`src/rtl/i2c_target_regs.sv`:
```
// I2C target that bridges 7-bit-addressed bus transactions to an 8-bit register port.
// The register pointer auto-increments on each byte; the target never stretches SCL.
module i2c_target_regs #(
    parameter logic [6:0] TARGET_ADDR = 7'h42,
    parameter int         SYNC_STAGES = 2
) (
    input  logic       clk,
    input  logic       reset_n,
    input  logic       scl_i,
    input  logic       sda_i,
    output logic       sda_oe,
    output logic [7:0] reg_addr,
    output logic [7:0] reg_wdata,
    output logic       reg_we,
    output logic       reg_re,
    input  logic [7:0] reg_rdata,
    output logic       busy
);

    typedef enum logic [3:0] {
        IDLE, ADDR, ADDR_ACK, PTR, PTR_ACK, WDATA, WDATA_ACK, RDATA, RDATA_ACK, IGNORE
    } state_t;

    state_t                 state;
    logic [SYNC_STAGES-1:0] scl_sync;
    logic [SYNC_STAGES-1:0] sda_sync;
    logic                   scl_s;
    logic                   sda_s;
    logic                   scl_d;
    logic                   sda_d;
    logic                   scl_rise;
    logic                   scl_fall;
    logic                   start_det;
    logic                   stop_det;
    logic [2:0]             bit_cnt;
    logic [7:0]             shift;
    logic [7:0]             byte_in;
    logic                   rw;
    logic                   load_pending;
    logic                   inc_pending;

    // Synchronizers idle high so reset never looks like a START or STOP.
    always_ff @(posedge clk or negedge reset_n) begin
        if (!reset_n) begin
            scl_sync <= '1;
            sda_sync <= '1;
            scl_d    <= 1'b1;
            sda_d    <= 1'b1;
        end else begin
            scl_sync <= {scl_sync[SYNC_STAGES-2:0], scl_i};
            sda_sync <= {sda_sync[SYNC_STAGES-2:0], sda_i};
            scl_d    <= scl_s;
            sda_d    <= sda_s;
        end
    end

    assign scl_s     = scl_sync[SYNC_STAGES-1];
    assign sda_s     = sda_sync[SYNC_STAGES-1];
    assign scl_rise  = scl_s & ~scl_d;
    assign scl_fall  = ~scl_s & scl_d;
    assign start_det = scl_s & scl_d & sda_d & ~sda_s;
    assign stop_det  = scl_s & scl_d & ~sda_d & sda_s;
    assign byte_in   = {shift[6:0], sda_s};

    always_ff @(posedge clk or negedge reset_n) begin
        if (!reset_n) begin
            state        <= IDLE;
            bit_cnt      <= 3'd0;
            shift        <= 8'h00;
            rw           <= 1'b0;
            sda_oe       <= 1'b0;
            reg_addr     <= 8'h00;
            reg_wdata    <= 8'h00;
            reg_we       <= 1'b0;
            reg_re       <= 1'b0;
            busy         <= 1'b0;
            load_pending <= 1'b0;
            inc_pending  <= 1'b0;
        end else begin
            reg_we       <= 1'b0;
            reg_re       <= 1'b0;
            load_pending <= 1'b0;
            inc_pending  <= 1'b0;
            if (load_pending)
                shift <= reg_rdata;
            if (inc_pending)
                reg_addr <= reg_addr + 8'd1;

            if (start_det) begin
                state   <= ADDR;
                bit_cnt <= 3'd0;
                busy    <= 1'b1;
                sda_oe  <= 1'b0;
            end else if (stop_det) begin
                state   <= IDLE;
                bit_cnt <= 3'd0;
                busy    <= 1'b0;
                sda_oe  <= 1'b0;
            end else begin
                case (state)
                    ADDR: if (scl_rise) begin
                        shift   <= byte_in;
                        bit_cnt <= bit_cnt + 3'd1;
                        if (bit_cnt == 3'd7) begin
                            if (byte_in[7:1] == TARGET_ADDR) begin
                                state <= ADDR_ACK;
                                rw    <= byte_in[0];
                            end else begin
                                state <= IGNORE;
                            end
                        end
                    end
                    PTR: if (scl_rise) begin
                        shift   <= byte_in;
                        bit_cnt <= bit_cnt + 3'd1;
                        if (bit_cnt == 3'd7) begin
                            reg_addr <= byte_in;
                            state    <= PTR_ACK;
                        end
                    end
                    WDATA: if (scl_rise) begin
                        shift   <= byte_in;
                        bit_cnt <= bit_cnt + 3'd1;
                        if (bit_cnt == 3'd7)
                            state <= WDATA_ACK;
                    end
                    // bit_cnt 0: waiting for the fall that opens the ACK clock; 1: inside it.
                    ADDR_ACK: begin
                        if (scl_fall && bit_cnt == 3'd0) begin
                            sda_oe  <= 1'b1;
                            bit_cnt <= 3'd1;
                        end else if (scl_rise && bit_cnt == 3'd1 && rw) begin
                            reg_re       <= 1'b1;
                            load_pending <= 1'b1;
                        end else if (scl_fall && bit_cnt == 3'd1) begin
                            bit_cnt <= 3'd0;
                            if (rw) begin
                                sda_oe <= ~shift[7];
                                state  <= RDATA;
                            end else begin
                                sda_oe <= 1'b0;
                                state  <= PTR;
                            end
                        end
                    end
                    PTR_ACK, WDATA_ACK: begin
                        if (scl_fall && bit_cnt == 3'd0) begin
                            sda_oe  <= 1'b1;
                            bit_cnt <= 3'd1;
                            if (state == WDATA_ACK) begin
                                reg_we      <= 1'b1;
                                reg_wdata   <= shift;
                                inc_pending <= 1'b1;
                            end
                        end else if (scl_fall && bit_cnt == 3'd1) begin
                            sda_oe  <= 1'b0;
                            bit_cnt <= 3'd0;
                            state   <= WDATA;
                        end
                    end
                    RDATA: if (scl_fall) begin
                        if (bit_cnt == 3'd7) begin
                            sda_oe  <= 1'b0;
                            bit_cnt <= 3'd0;
                            state   <= RDATA_ACK;
                        end else begin
                            shift   <= {shift[6:0], 1'b0};
                            sda_oe  <= ~shift[6];
                            bit_cnt <= bit_cnt + 3'd1;
                        end
                    end
                    RDATA_ACK: begin
                        if (scl_rise && bit_cnt == 3'd0) begin
                            if (!sda_s) begin
                                reg_addr     <= reg_addr + 8'd1;
                                reg_re       <= 1'b1;
                                load_pending <= 1'b1;
                                bit_cnt      <= 3'd1;
                            end else begin
                                state <= IGNORE;
                            end
                        end else if (scl_fall && bit_cnt == 3'd1) begin
                            sda_oe  <= ~shift[7];
                            bit_cnt <= 3'd0;
                            state   <= RDATA;
                        end
                    end
                    default: ;
                endcase
            end
        end
    end

endmodule
```
`config.mk`:
```
export PLATFORM = asap7
export DESIGN_NAME = i2c_target_regs
export DESIGN_NICKNAME = d
export VERILOG_FILES = /design/src/rtl/i2c_target_regs.sv
export SDC_FILE = /design/constraint.sdc
export NUM_CORES = 1
export LEC_CHECK = 0
export BUFFER_PORTS_ARGS = -buffer_cell BUFx2_ASAP7_75t_R
export CAP_MARGIN = 20
export CORE_ASPECT_RATIO = 0.9
export CORE_MARGIN = 1.2
export CORE_UTILIZATION = 40
export CORNER = WC
export DETAILED_ROUTE_END_ITERATION = 10
export PLACE_DENSITY = 0.67
export SLEW_MARGIN = 10
export SYNTH_ARGS = -nofsm -noshare
export SYNTH_HDL_FRONTEND = slang
export SYNTH_SLANG_ARGS = --single-unit
```
`constraint.sdc`:
```
# times in ps, capacitances in fF
create_clock -name clk -period 720 [get_ports clk]
set_input_delay 144 -clock clk [delete_from_list [all_inputs] [get_ports clk]]
set_output_delay 144 -clock clk [all_outputs]
set_load 2 [all_outputs]
```
==> out/qor.txt, run 1 <==
Clock insertion delay at the later pin of the skew report -> 88 ps
Status -> finished, final reports clean
Slew @ Worst Pin -> 207 ps
Drt initial violations -> 53
Largest fanout on the critical path -> 13
Share of the synthesized area in the top cell type -> 40.1%
Post-DP HPWL -> 594 µm
Area after DPL -> 43.9 µm²
Synth warn -> 1
Synth Instances -> 289
Placed insts -> 413
CTS tree -> done
PortBufs -> 31
DRC errors left -> 0
Cell Int Power -> 96.0 µW
Diodes inserted -> 0
Hold Crit Start -> sda_i
Vias in the first global route -> 2550
Count leader, synth -> DFFASRHQNx1
Overall Global Routing Usage -> 6.49%
Max-cap violations -> 0
Hold Path Cell Cnt -> 1
Startpoint types -> flop
Ys flop type -> DFFASRHQNx1
Starting Density -> 41.5%
Fin crit share -> 75.7%
Multi-input logic area -> 19.9 µm²
P_sw -> 73.4 µW
Setup Buffers After CTS -> 0
Crit path cell chain -> INVx1 > AND4x1 > AND4x1 > AO21x1 > AND3x1 > AO21x1
Die Footprint -> 153 µm²
Async set-reset flop share out of synthesis -> 100%
Setup Skew -> 12.8 ps
Flip-flop and latch area -> 15.9 µm²
Syn Std Cell Area -> 39.7 µm²
CP peak stage delay -> 149 ps
Leakage -> 470 nW
Post-synthesis register bit count -> 42
Clock Path Buffers -> 2
F_max -> 1.83 GHz
Final setup TNS -> 0 ps
Sequential share of power -> 42.0%
Ports -> 32
Top cells by area, synth -> DFFASRHQNx1, OA21x2, NAND2x1, INVx1, OAI21x1
Reg2Reg Depth -> 6
Final Max Tran Viols -> 0
Detailed Route WL -> 787 µm
Drt wl/cell -> 1.87 µm
Peak VDD IR -> 0.00125 V
Slew margin rel. -> 35.3%
Fin. Hold Viols -> 0
Worst hold path class -> in -> reg
Root Driver -> BUFx2
Via density -> 6.82
DR vias -> 2873
Finished Layout Cells -> 421
List of most frequent post-synthesis cells -> DFFASRHQNx1, INVx1, NAND2x1
Seq/Total Area, Yosys -> 40.1%
Die width -> 12.9 µm
Largest area contributor in the netlist -> DFFASRHQNx1
Standard-cell row count -> 34
RSZ-0062 raised after global routing -> false
# resized after CTS -> 0
Num CTS Buffers -> 5
Area delta synth->final -> 11.9%
CP Capture Type -> flop
Worst Hold Endpoint -> sda_sync[0]
Crit-path slowest cell -> DFFASRHQNx1
Switch share -> 43.2%
Clock power frac -> 15.6%
Post-synthesis average cell area -> 0.138 µm²
Die Ht -> 11.9 µm
Distinct cells, synth -> 45
Largest net degree at the start of global routing -> 27
Worst path arrival time -> 603 ps
Post-DRT Antenna Nets -> 0
Fin area -> 44.5 µm²
P per Cell Area -> 3820 nW/µm²
Req. time, crit path -> 778 ps
Clk pin slew, worst setup/hold paths -> 60 ps
Hold_buf cts -> 0
Layout cell share with drive strength beyond 1 -> 31.4%
Clock tree sinks -> 42
Fin crit period -> 545 ps
FF-to-FF setup slack -> 175 ps
Pre-antenna DRT Iters -> 4
NumNets Final -> 364
Critical path class -> reg -> reg
H-tree levels -> 2
Core Util, Final -> 46.5%
Setup violations, final -> 0
Grt ovf -> 0
GPL Wtd Cong -> 0.620
Critical R2R Capture -> shift[7]
Comb power frac -> 42.3%
First-pass GRT wire length -> 1280 µm
FF-to-FF Start -> state[1]
Layout filler cell count -> 487
Core area -> 95.7 µm²
stage by stage:
stage                     hold WS, ps  setup slack (ps)  power [mW]
after floorplan                  67.2               237       0.138
after global placement           67.7               199       0.143
after detailed placement         68.9               192       0.143
after CTS                        47.6               180       0.169
after global routing             40.4               154       0.177
final                            49.9               175       0.170
kinds of logic after synthesis:
logic type                 Yosys count  synth area share, %
DFF                                 42                 40.1
and+or+nand+nor                    105                 25.2
xor gates and xnor gates             9                 3.78
other                                1                0.110
buffers and inverters               56                 9.72
adders and majority gates            2                0.660
AOI/OAI and AO/OA                   74                 20.5
worst max-delay path by stage:
| stage | startpoint | end | slack, ps | depth (start not counted) |
|---|---|---|---|---|
| floorplan | sda_sync[1] | bit_cnt[2] | 237 | 8 |
| global placement | state[0] | bit_cnt[1] | 199 | 6 |
| detailed placement | state[1] | shift[7] | 192 | 6 |
| CTS | state[1] | shift[7] | 180 | 6 |
| global route | state[1] | shift[7] | 154 | 6 |
| finish | state[1] | shift[7] | 175 | 6 |
final cells by class:
type,instances,share of cell area (%)
Clock buffer,5,0.819
Inverter,37,3.90
Multi-Input combinational cell,190,44.8
Timing Repair Buffer,34,5.57
Clock inverter,3,0.557
Tap cell,68,4.46
Tie cell,42,4.13
Sequential cell,42,35.8
sequential cells by signal (all words and copies together) (netlist names):
| name | count |
|---|---|
| reg_addr | 8 |
| reg_wdata | 8 |
| shift | 8 |
| state | 4 |
| bit_cnt | 3 |
| scl_sync | 2 |
| sda_sync | 2 |
| busy | 1 |
| inc_pending | 1 |
| load_pending | 1 |
| rw | 1 |
| scl_d | 1 |
| sda_d | 1 |
| sda_oe | 1 |
power groups by stage:
stage | Clock, mW | Sequential (mW) | Combinational, mW
finish | 0.0265 | 0.0714 | 0.0719
global route | 0.0288 | 0.0726 | 0.0752
CTS | 0.0271 | 0.0712 | 0.0711
detailed placement | 0 | 0.0725 | 0.0708
global placement | 0 | 0.0723 | 0.0708
floorplan | 0 | 0.0648 | 0.0730
placed cells by master, fill, tap and decap left out, types with 3 or more instances in the layout:
| cell type | instances |
|---|---|
| INVx3 | 3 |
| XNOR2x1 | 4 |
| OR3x1 | 9 |
| AO21x1 | 14 |
| AND2x2 | 12 |
| OAI21x1 | 12 |
| AND3x1 | 10 |
| AO221x1 | 3 |
| DFFASRHQNx1 | 42 |
| OA21x2 | 26 |
| AO22x1 | 4 |
| BUFx2 | 39 |
| OR2x2 | 3 |
| OA211x2 | 4 |
| INVx1 | 34 |
| TIEHIx1 | 42 |
| XNOR2x2 | 5 |
| NAND2x1 | 28 |
| AO32x1 | 4 |
| OR4x1 | 7 |
| NOR2x1 | 13 |
| AND4x1 | 8 |
per-layer routing:
| layer | GRT usage [%] | vias up | routed length, µm |
|---|---|---|---|
| M1 | - | 1067 | - |
| M2 | 16.8 | 1581 | 328 |
| M3 | 11.5 | 196 | 353 |
| M4 | 2.07 | 27 | 82 |
| M5 | 1.53 | 2 | 22 |
| M6 | 0 | 0 | 0 |
| M7 | 0 | - | 0 |
critical path, delay by kind of cell, from the launching register on:
family,cells,cell delay (ps)
AO/OA/AOI/OAI,2,111
buffers and inverters,1,69
flip-flops,1,149
AND/OR/NAND/NOR,3,190
Note: power is estimated with default switching activity, not from simulation.
==> run 2, diff against run 1 <==
--- a/config.mk
+++ b/config.mk
@@ -5,6 +5,7 @@
 export SDC_FILE = /design/constraint.sdc
 export NUM_CORES = 1
 export LEC_CHECK = 0
+export ABC_AREA = 1
 export BUFFER_PORTS_ARGS = -buffer_cell BUFx2_ASAP7_75t_R
 export CAP_MARGIN = 20
 export CORE_ASPECT_RATIO = 0.9
@@ -12,7 +13,7 @@
 export CORE_UTILIZATION = 40
 export CORNER = WC
 export DETAILED_ROUTE_END_ITERATION = 10
-export PLACE_DENSITY = 0.67
+export PLACE_DENSITY = 0.66
 export SLEW_MARGIN = 10
 export SYNTH_ARGS = -nofsm -noshare
 export SYNTH_HDL_FRONTEND = slang
==> constraint.sdc (replaced) <==
# times in ps, capacitances in fF
create_clock -name clk -period 525 [get_ports clk]
set_input_delay 105 -clock clk [delete_from_list [all_inputs] [get_ports clk]]
set_output_delay 105 -clock clk [all_outputs]
set_load 2 [all_outputs]
==> out/qor.txt, run 2 <==
Status -> finished, final reports clean
Diodes inserted -> 0 (unchanged)
# resized after CTS -> 0 (unchanged)
DRC errors left -> 0 (unchanged)
Num CTS Buffers -> 5 (unchanged)
Post-synthesis register bit count -> 42 (unchanged)
Clock Path Buffers -> 2 (unchanged)
Max-cap violations -> 0 (unchanged)
Core area -> 107 µm² (+12%)
Largest fanout on the critical path -> 5 (-8)
CP peak stage delay -> 112 ps (-37 ps)
Overall Global Routing Usage -> 6.39% (-0.096 points)
Distinct cells, synth -> 31 (-31%)
Hold_ws -> 18.3 ps (-31.6 ps)
Clock tree sinks -> 42 (unchanged)
Synth Instances -> 357 (+24%)
Fin. Hold Viols -> 0 (unchanged)
Drt initial violations -> 43 (-19%)
Grt ovf -> 0 (unchanged)
CP delay by family, top -> simple AND/OR/NAND/NOR gates
Syn Std Cell Area -> 44.3 µm² (+11%)
Fin crit share -> 91.0% (+15 points)
RSZ-0062 raised after global routing -> false
Count leader, synth -> NOR2x1
Critical path class -> reg -> reg
Async set-reset flop share out of synthesis -> 100% (unchanged)
Area delta synth->final -> 15.7%
Layout cell share with drive strength beyond 1 -> 20.8% (-11 points)
Setup Buffers After CTS -> 0 (unchanged)
Pre-CTS WS -> 48.1 ps (-143 ps)
Drt wl/cell -> 1.63 µm (-13%)
Die Ht -> 12.4 µm (+4.4%)
Final Max Tran Viols -> 0 (unchanged)
Post-DRT Antenna Nets -> 0 (unchanged)
Most frequent cells in the layout -> NOR2x1, INVx1, AO21x1
CTS tree -> done
Post-synthesis average cell area -> 0.124 µm² (-9.8%)
Layout filler cell count -> 578 (+19%)
Commonest non-fill, non-tap cell in the layout -> NOR2x1
Die Footprint -> 167 µm² (+9.2%)
Slew @ Worst Pin -> 222 ps (+15.1 ps)
Ys flop type -> DFFASRHQNx1
Seq/Total Area, Yosys -> 35.9% (-4.1 points)
H-tree levels -> 2 (unchanged)
Multi-input logic area -> 24.4 µm² (+22%)
Final setup TNS -> 0 ps (unchanged)
NumNets Final -> 449 (+23%)
PortBufs -> 31 (unchanged)
Slew margin rel. -> 30.6% (-4.7 points)
Clock insertion delay at the later pin of the skew report -> 82 ps (-6 ps)
Ports -> 32 (unchanged)
List of most frequent post-synthesis cells -> NOR2x1, INVx1, AO21x1
Synth warn -> 1 (unchanged)
Hold_buf cts -> 0 (unchanged)
Post-DP HPWL -> 674 µm (+13%)
Standard-cell row count -> 36 (+5.9%)
Via density -> 6.15 (-9.8%)
Detailed Route WL -> 833 µm (+5.8%)
Worst hold path class -> in -> reg
Peak VDD IR -> 0.00287 V (+130%)
Setup ws final -> 47.3 ps (-128 ps)
Startpoint types -> flop
Share of the synthesized area in the top cell type -> 35.9% (-4.1 points)
Die width -> 13.5 µm (+4.5%)
Setup violations, final -> 0 (unchanged)
Pre-antenna DRT Iters -> 6 (+2)
Top cells by area, synth -> DFFASRHQNx1, NOR2x1, AO21x1, NAND2x1, OAI21x1
Leakage -> 521 nW (+11%)
P per Cell Area -> 7240 nW/µm² (+90%)
Top Registers -> reg_addr: 8 flops, reg_wdata: 8 flops, shift: 8 flops
First-pass GRT wire length -> 1400 µm (+9.4%)
Largest net degree at the start of global routing -> 24 (-11%)
GPL Wtd Cong -> 0.579 (-6.6%)
DR vias -> 3138 (+9.2%)
Setup Skew -> 6.00 ps (-6.83 ps)
Req. time, crit path -> 580 ps (-198 ps)
Vias in the first global route -> 2921 (+15%)
CP Capture Type -> flop
Crit path cell chain -> INVx1 > NOR2x1 > INVx1 > NOR2x1 > NAND2x1 > INVx1 > AO21x1 > NOR2x1 > AOI21x1 > NAND2x1
Flip-flop and latch area -> 15.9 µm² (unchanged)
Root Driver -> BUFx4
F_max -> 2.09 GHz (+14%)
Critical path buffer and inverter count -> 3 (+2)
Largest area contributor in the netlist -> DFFASRHQNx1
Worst path arrival time -> 533 ps (-70 ps)
Starting Density -> 41.4% (-0.18 points)
Clk pin slew, worst setup/hold paths -> 37 ps (-23 ps)
Crit-path slowest cell -> DFFASRHQNx1
Fin crit period -> 478 ps (-67.4 ps)
## run 2: cell types whose count changed after synthesis, moves of 7 or more
| cell | change |
|---|---|
| OAI21x1 | +13 |
| AO21x1 | +30 |
| OA21x2 | -21 |
| NAND2x1 | +14 |
| INVx1 | +22 |
| INVx2 | +7 |
| NOR2x1 | +45 |
| OR3x1 | -7 |
| BUFx2 | -8 |
| AOI21x1 | +13 |
| OR4x1 | -7 |
| AND3x1 | -7 |
## run 2: power by group
part / switching [mW] / leakage (nW) / internal, mW
clock network: 0.0244 / 15.2 / 0.0221
logic: 0.129 / 416 / 0.0902
registers: 0.0187 / 89.1 / 0.0864
total: 0.172 / 521 / 0.199
## run 2: cell families after synthesis
family                    share of synthesized area (%)
buffers and inverters                              8.92
DFF                                                35.9
and+or+nand+nor                                    29.0
AOI/OAI and AO/OA                                  23.9
other                                            0.0987
xor gates and xnor gates                           2.17
## run 2: metrics by stage
step	cells	area, µm²	util (%)	power, mW
CTS	510	51.3	47.9	0.374
global placement	502	50.4	47.0	0.326
detailed placement	502	50.4	47.0	0.327
global route	510	51.3	47.9	0.390
finish	510	51.3	47.9	0.371
floorplan	398	46.1	-	0.295
## run 2: final timing paths
check                                  from     endpoint  slack (ps)  cells past startpoint
worst min register to register  scl_sync[0]  scl_sync[1]          67                      1
min in group asynchronous           reset_n  reg_addr[6]          37                      1
worst min-delay path                  sda_i  sda_sync[0]          18                      1
max in group asynchronous           reset_n     shift[7]         349                      2
worst max-delay path                  scl_d  reg_addr[7]          47                     10
worst max register to register        scl_d  reg_addr[7]          47                     10
## run 2: layout make-up
class / instances / area share, %
repair buffers: 42 / 6.14
inverters: 65 / 5.83
well taps: 72 / 4.10
clock buffers: 7 / 1.54
clock inverters: 1 / 0.199
flip-flops and latches: 42 / 31.1
multi-input cells: 239 / 47.6
tie cells: 42 / 3.58
## run 2: layer usage
metal  vias up  global-route usage (%)  wire, µm
M1        1238                       -         -
M2        1726                    16.3       369
M3         152                    11.9       375
M4          22                    1.78        73
M5           0                    1.34        14
M6           0                       0         0
M7           -                       0         0
==> run 3, diff against run 2 <==
--- a/config.mk
+++ b/config.mk
@@ -9,7 +9,6 @@
 export BUFFER_PORTS_ARGS = -buffer_cell BUFx2_ASAP7_75t_R
 export CAP_MARGIN = 20
 export CORE_ASPECT_RATIO = 0.9
-export CORE_MARGIN = 1.2
 export CORE_UTILIZATION = 40
 export CORNER = WC
 export DETAILED_ROUTE_END_ITERATION = 10
==> constraint.sdc (replaced) <==
# times in ps, capacitances in fF
create_clock -name clk -period 525 [get_ports clk]
set_input_delay 105 -clock clk [delete_from_list [all_inputs] [get_ports clk]]
set_output_delay 105 -clock clk [all_outputs]
set_load 5 [all_outputs]
==> out/qor.txt, run 3 (same netlist as run 2, synthesis figures left out) <==
Detailed Route WL -> 830 µm (-0.36%)
Fin. Hold Viols -> 0 (unchanged)
Largest net degree at the start of global routing -> 28 (+17%)
Vias in the first global route -> 2802 (-4.1%)
FF-to-FF Start -> scl_d
Status -> finished, final reports clean
Die Ht -> 12.0 µm (-3.2%)
Hold Path Cell Cnt -> 1 (unchanged)
Worst hold path class -> in -> reg
Post-DP HPWL -> 683 µm (+1.3%)
Multi-input logic area -> 24.4 µm² (unchanged)
DR vias -> 3064 (-2.4%)
Num CTS Buffers -> 5 (unchanged)
F_max -> 2.09 GHz (about the same)
GPL Wtd Cong -> 0.561 (-3.1%)
Grt ovf -> 0 (unchanged)
Clock insertion delay at the later pin of the skew report -> 82 ps (about the same)
P per Cell Area -> 7420 nW/µm² (+2.4%)
Layout filler cell count -> 600 (+3.8%)
Startpoint types -> flop
Area delta synth->final -> 15.4%
Req. time, crit path -> 581 ps (about the same)
PortBufs -> 31 (unchanged)
Most frequent cells in the layout -> NOR2x1, INVx1, AO21x1
Leakage -> 515 nW (-1.2%)
NumNets Final -> 448 (-0.22%)
Via density -> 6.02 (-2.2%)
Root Driver -> BUFx4
CP Capture Type -> flop
Ports -> 32 (unchanged)
Reg2Reg Depth -> 10 (unchanged)
Worst Hold Endpoint -> sda_sync[0]
Largest fanout on the critical path -> 5 (unchanged)
First-pass GRT wire length -> 1360 µm (-2.4%)
RSZ-0062 raised after global routing -> false
Flip-flop and latch area -> 15.9 µm² (unchanged)
H-tree levels -> 2 (unchanged)
Starting Density -> 41.4% (unchanged)
Clk pin slew, worst setup/hold paths -> 40 ps (+2 ps)
Hold Crit Start -> sda_i
Critical R2R Capture -> reg_addr[7]
FF-to-FF setup slack -> 47 ps (about the same)
Drt wl/cell -> 1.63 µm (-0.16%)
Final Max Tran Viols -> 0 (unchanged)
Standard-cell row count -> 36 (unchanged)
Critical path class -> reg -> reg
Drt initial violations -> 61 (+42%)
Core area -> 107 µm² (unchanged)
Fin crit share -> 91.1% (about the same)
Setup Buffers After CTS -> 0 (unchanged)
Layout cell share with drive strength beyond 1 -> 20.6% (-0.18 points)
Clock tree sinks -> 42 (unchanged)
Fin crit period -> 478 ps (+0.316 ps)
Clock Path Buffers -> 2 (unchanged)
Die Footprint -> 157 µm² (-6.1%)
# resized after CTS -> 0 (unchanged)
Die width -> 13.1 µm (-3.0%)
Hold_buf cts -> 0 (unchanged)
CTS tree -> done
Slew margin rel. -> 29.7% (-0.89 points)
Slew @ Worst Pin -> 225 ps (+2.86 ps)
Setup violations, final -> 0 (unchanged)
Max-cap violations -> 0 (unchanged)
Final setup TNS -> 0 ps (unchanged)
Peak VDD IR -> 0.00284 V (-0.75%)
Pre-antenna DRT Iters -> 3 (-3)
Post-DRT Antenna Nets -> 0 (unchanged)
Top Registers -> reg_addr: 8 flops, reg_wdata: 8 flops, shift: 8 flops
Overall Global Routing Usage -> 6.63% (+0.24 points)
DRC errors left -> 0 (unchanged)
Worst path arrival time -> 534 ps (about the same)
Diodes inserted -> 0 (unchanged)
Finished Layout Cells -> 509 (-0.20%)
Placed insts -> 501 (-0.20%)
Commonest non-fill, non-tap cell in the layout -> NOR2x1
Setup Skew -> 6.56 ps (+0.567 ps)
-- run 3: changes by cell type in the layout (fill, tap and decap cells not counted), sizes merged --
cell,change
BUF,-1
-- run 3: where the power goes --
part           internal (mW)  leakage, nW  total, mW  switching (mW)
combinational         0.0899          410      0.227           0.137
clock                 0.0221         15.2     0.0464          0.0242
sequential            0.0864         89.1      0.106          0.0194
-- run 3: worst max-delay path by stage --
stage                        start     endpoint  slack (ps)  cells past startpoint
final                        scl_d  reg_addr[7]          47                     10
after global routing         scl_d  reg_addr[7]          21                     10
after CTS                    scl_d  reg_addr[7]          47                     10
after detailed placement     scl_d  reg_addr[7]          48                     10
after global placement    state[0]  reg_addr[7]          57                      9
after floorplan           state[2]     state[0]          72                      9
-- run 3: routing by layer --
layer | up-vias | track usage (%) | share of wire [%] | routed length [µm]
M1 | 1236 | - | - | -
M2 | 1712 | 17.8 | 46 | 385
M3 | 102 | 11.6 | 44 | 367
M4 | 14 | 1.81 | 7.5 | 62
M5 | 0 | 1.56 | 1.8 | 15
M6 | 0 | 0 | 0 | 0
M7 | - | 0 | 0 | 0
-- run 3: critical path, cell delays in order, from the launching register on --
cell	delay, ps
DFFASRHQNx1	112
INVx1	26
NOR2x1	37
INVx1	38
NOR2x1	37
NAND2x1	36
INVx1	44
AO21x1	52
NOR2x1	30
AOI21x1	21
NAND2x1	20
-- run 3: per-stage QoR --
stage / hold slack [ps] / setup slack (ps) / cell area (µm²) / power (mW) / utilization (%)
4_1_cts: 15.9 / 46.6 / 51.1 / 0.382 / 47.7
3_3_place_gp: 68.3 / 57.0 / 50.2 / 0.333 / 46.9
5_1_grt: 13.0 / 20.8 / 51.1 / 0.397 / 47.7
2_1_floorplan: 62.2 / 72.2 / 46.1 / 0.303 / -
6_report: 17.0 / 47.0 / 51.1 / 0.379 / 47.7
3_5_place_dp: 69.2 / 48.0 / 50.2 / 0.335 / 46.9
-- run 3: final cells by class --
class / count / area share [%]
clock buffer: 7 / 1.54
clock inverter: 1 / 0.200
inverter: 65 / 5.85
multi-input combinational: 239 / 47.7
sequential: 42 / 31.2
tap: 72 / 4.11
tie: 42 / 3.59
timing repair buffer: 41 / 5.85
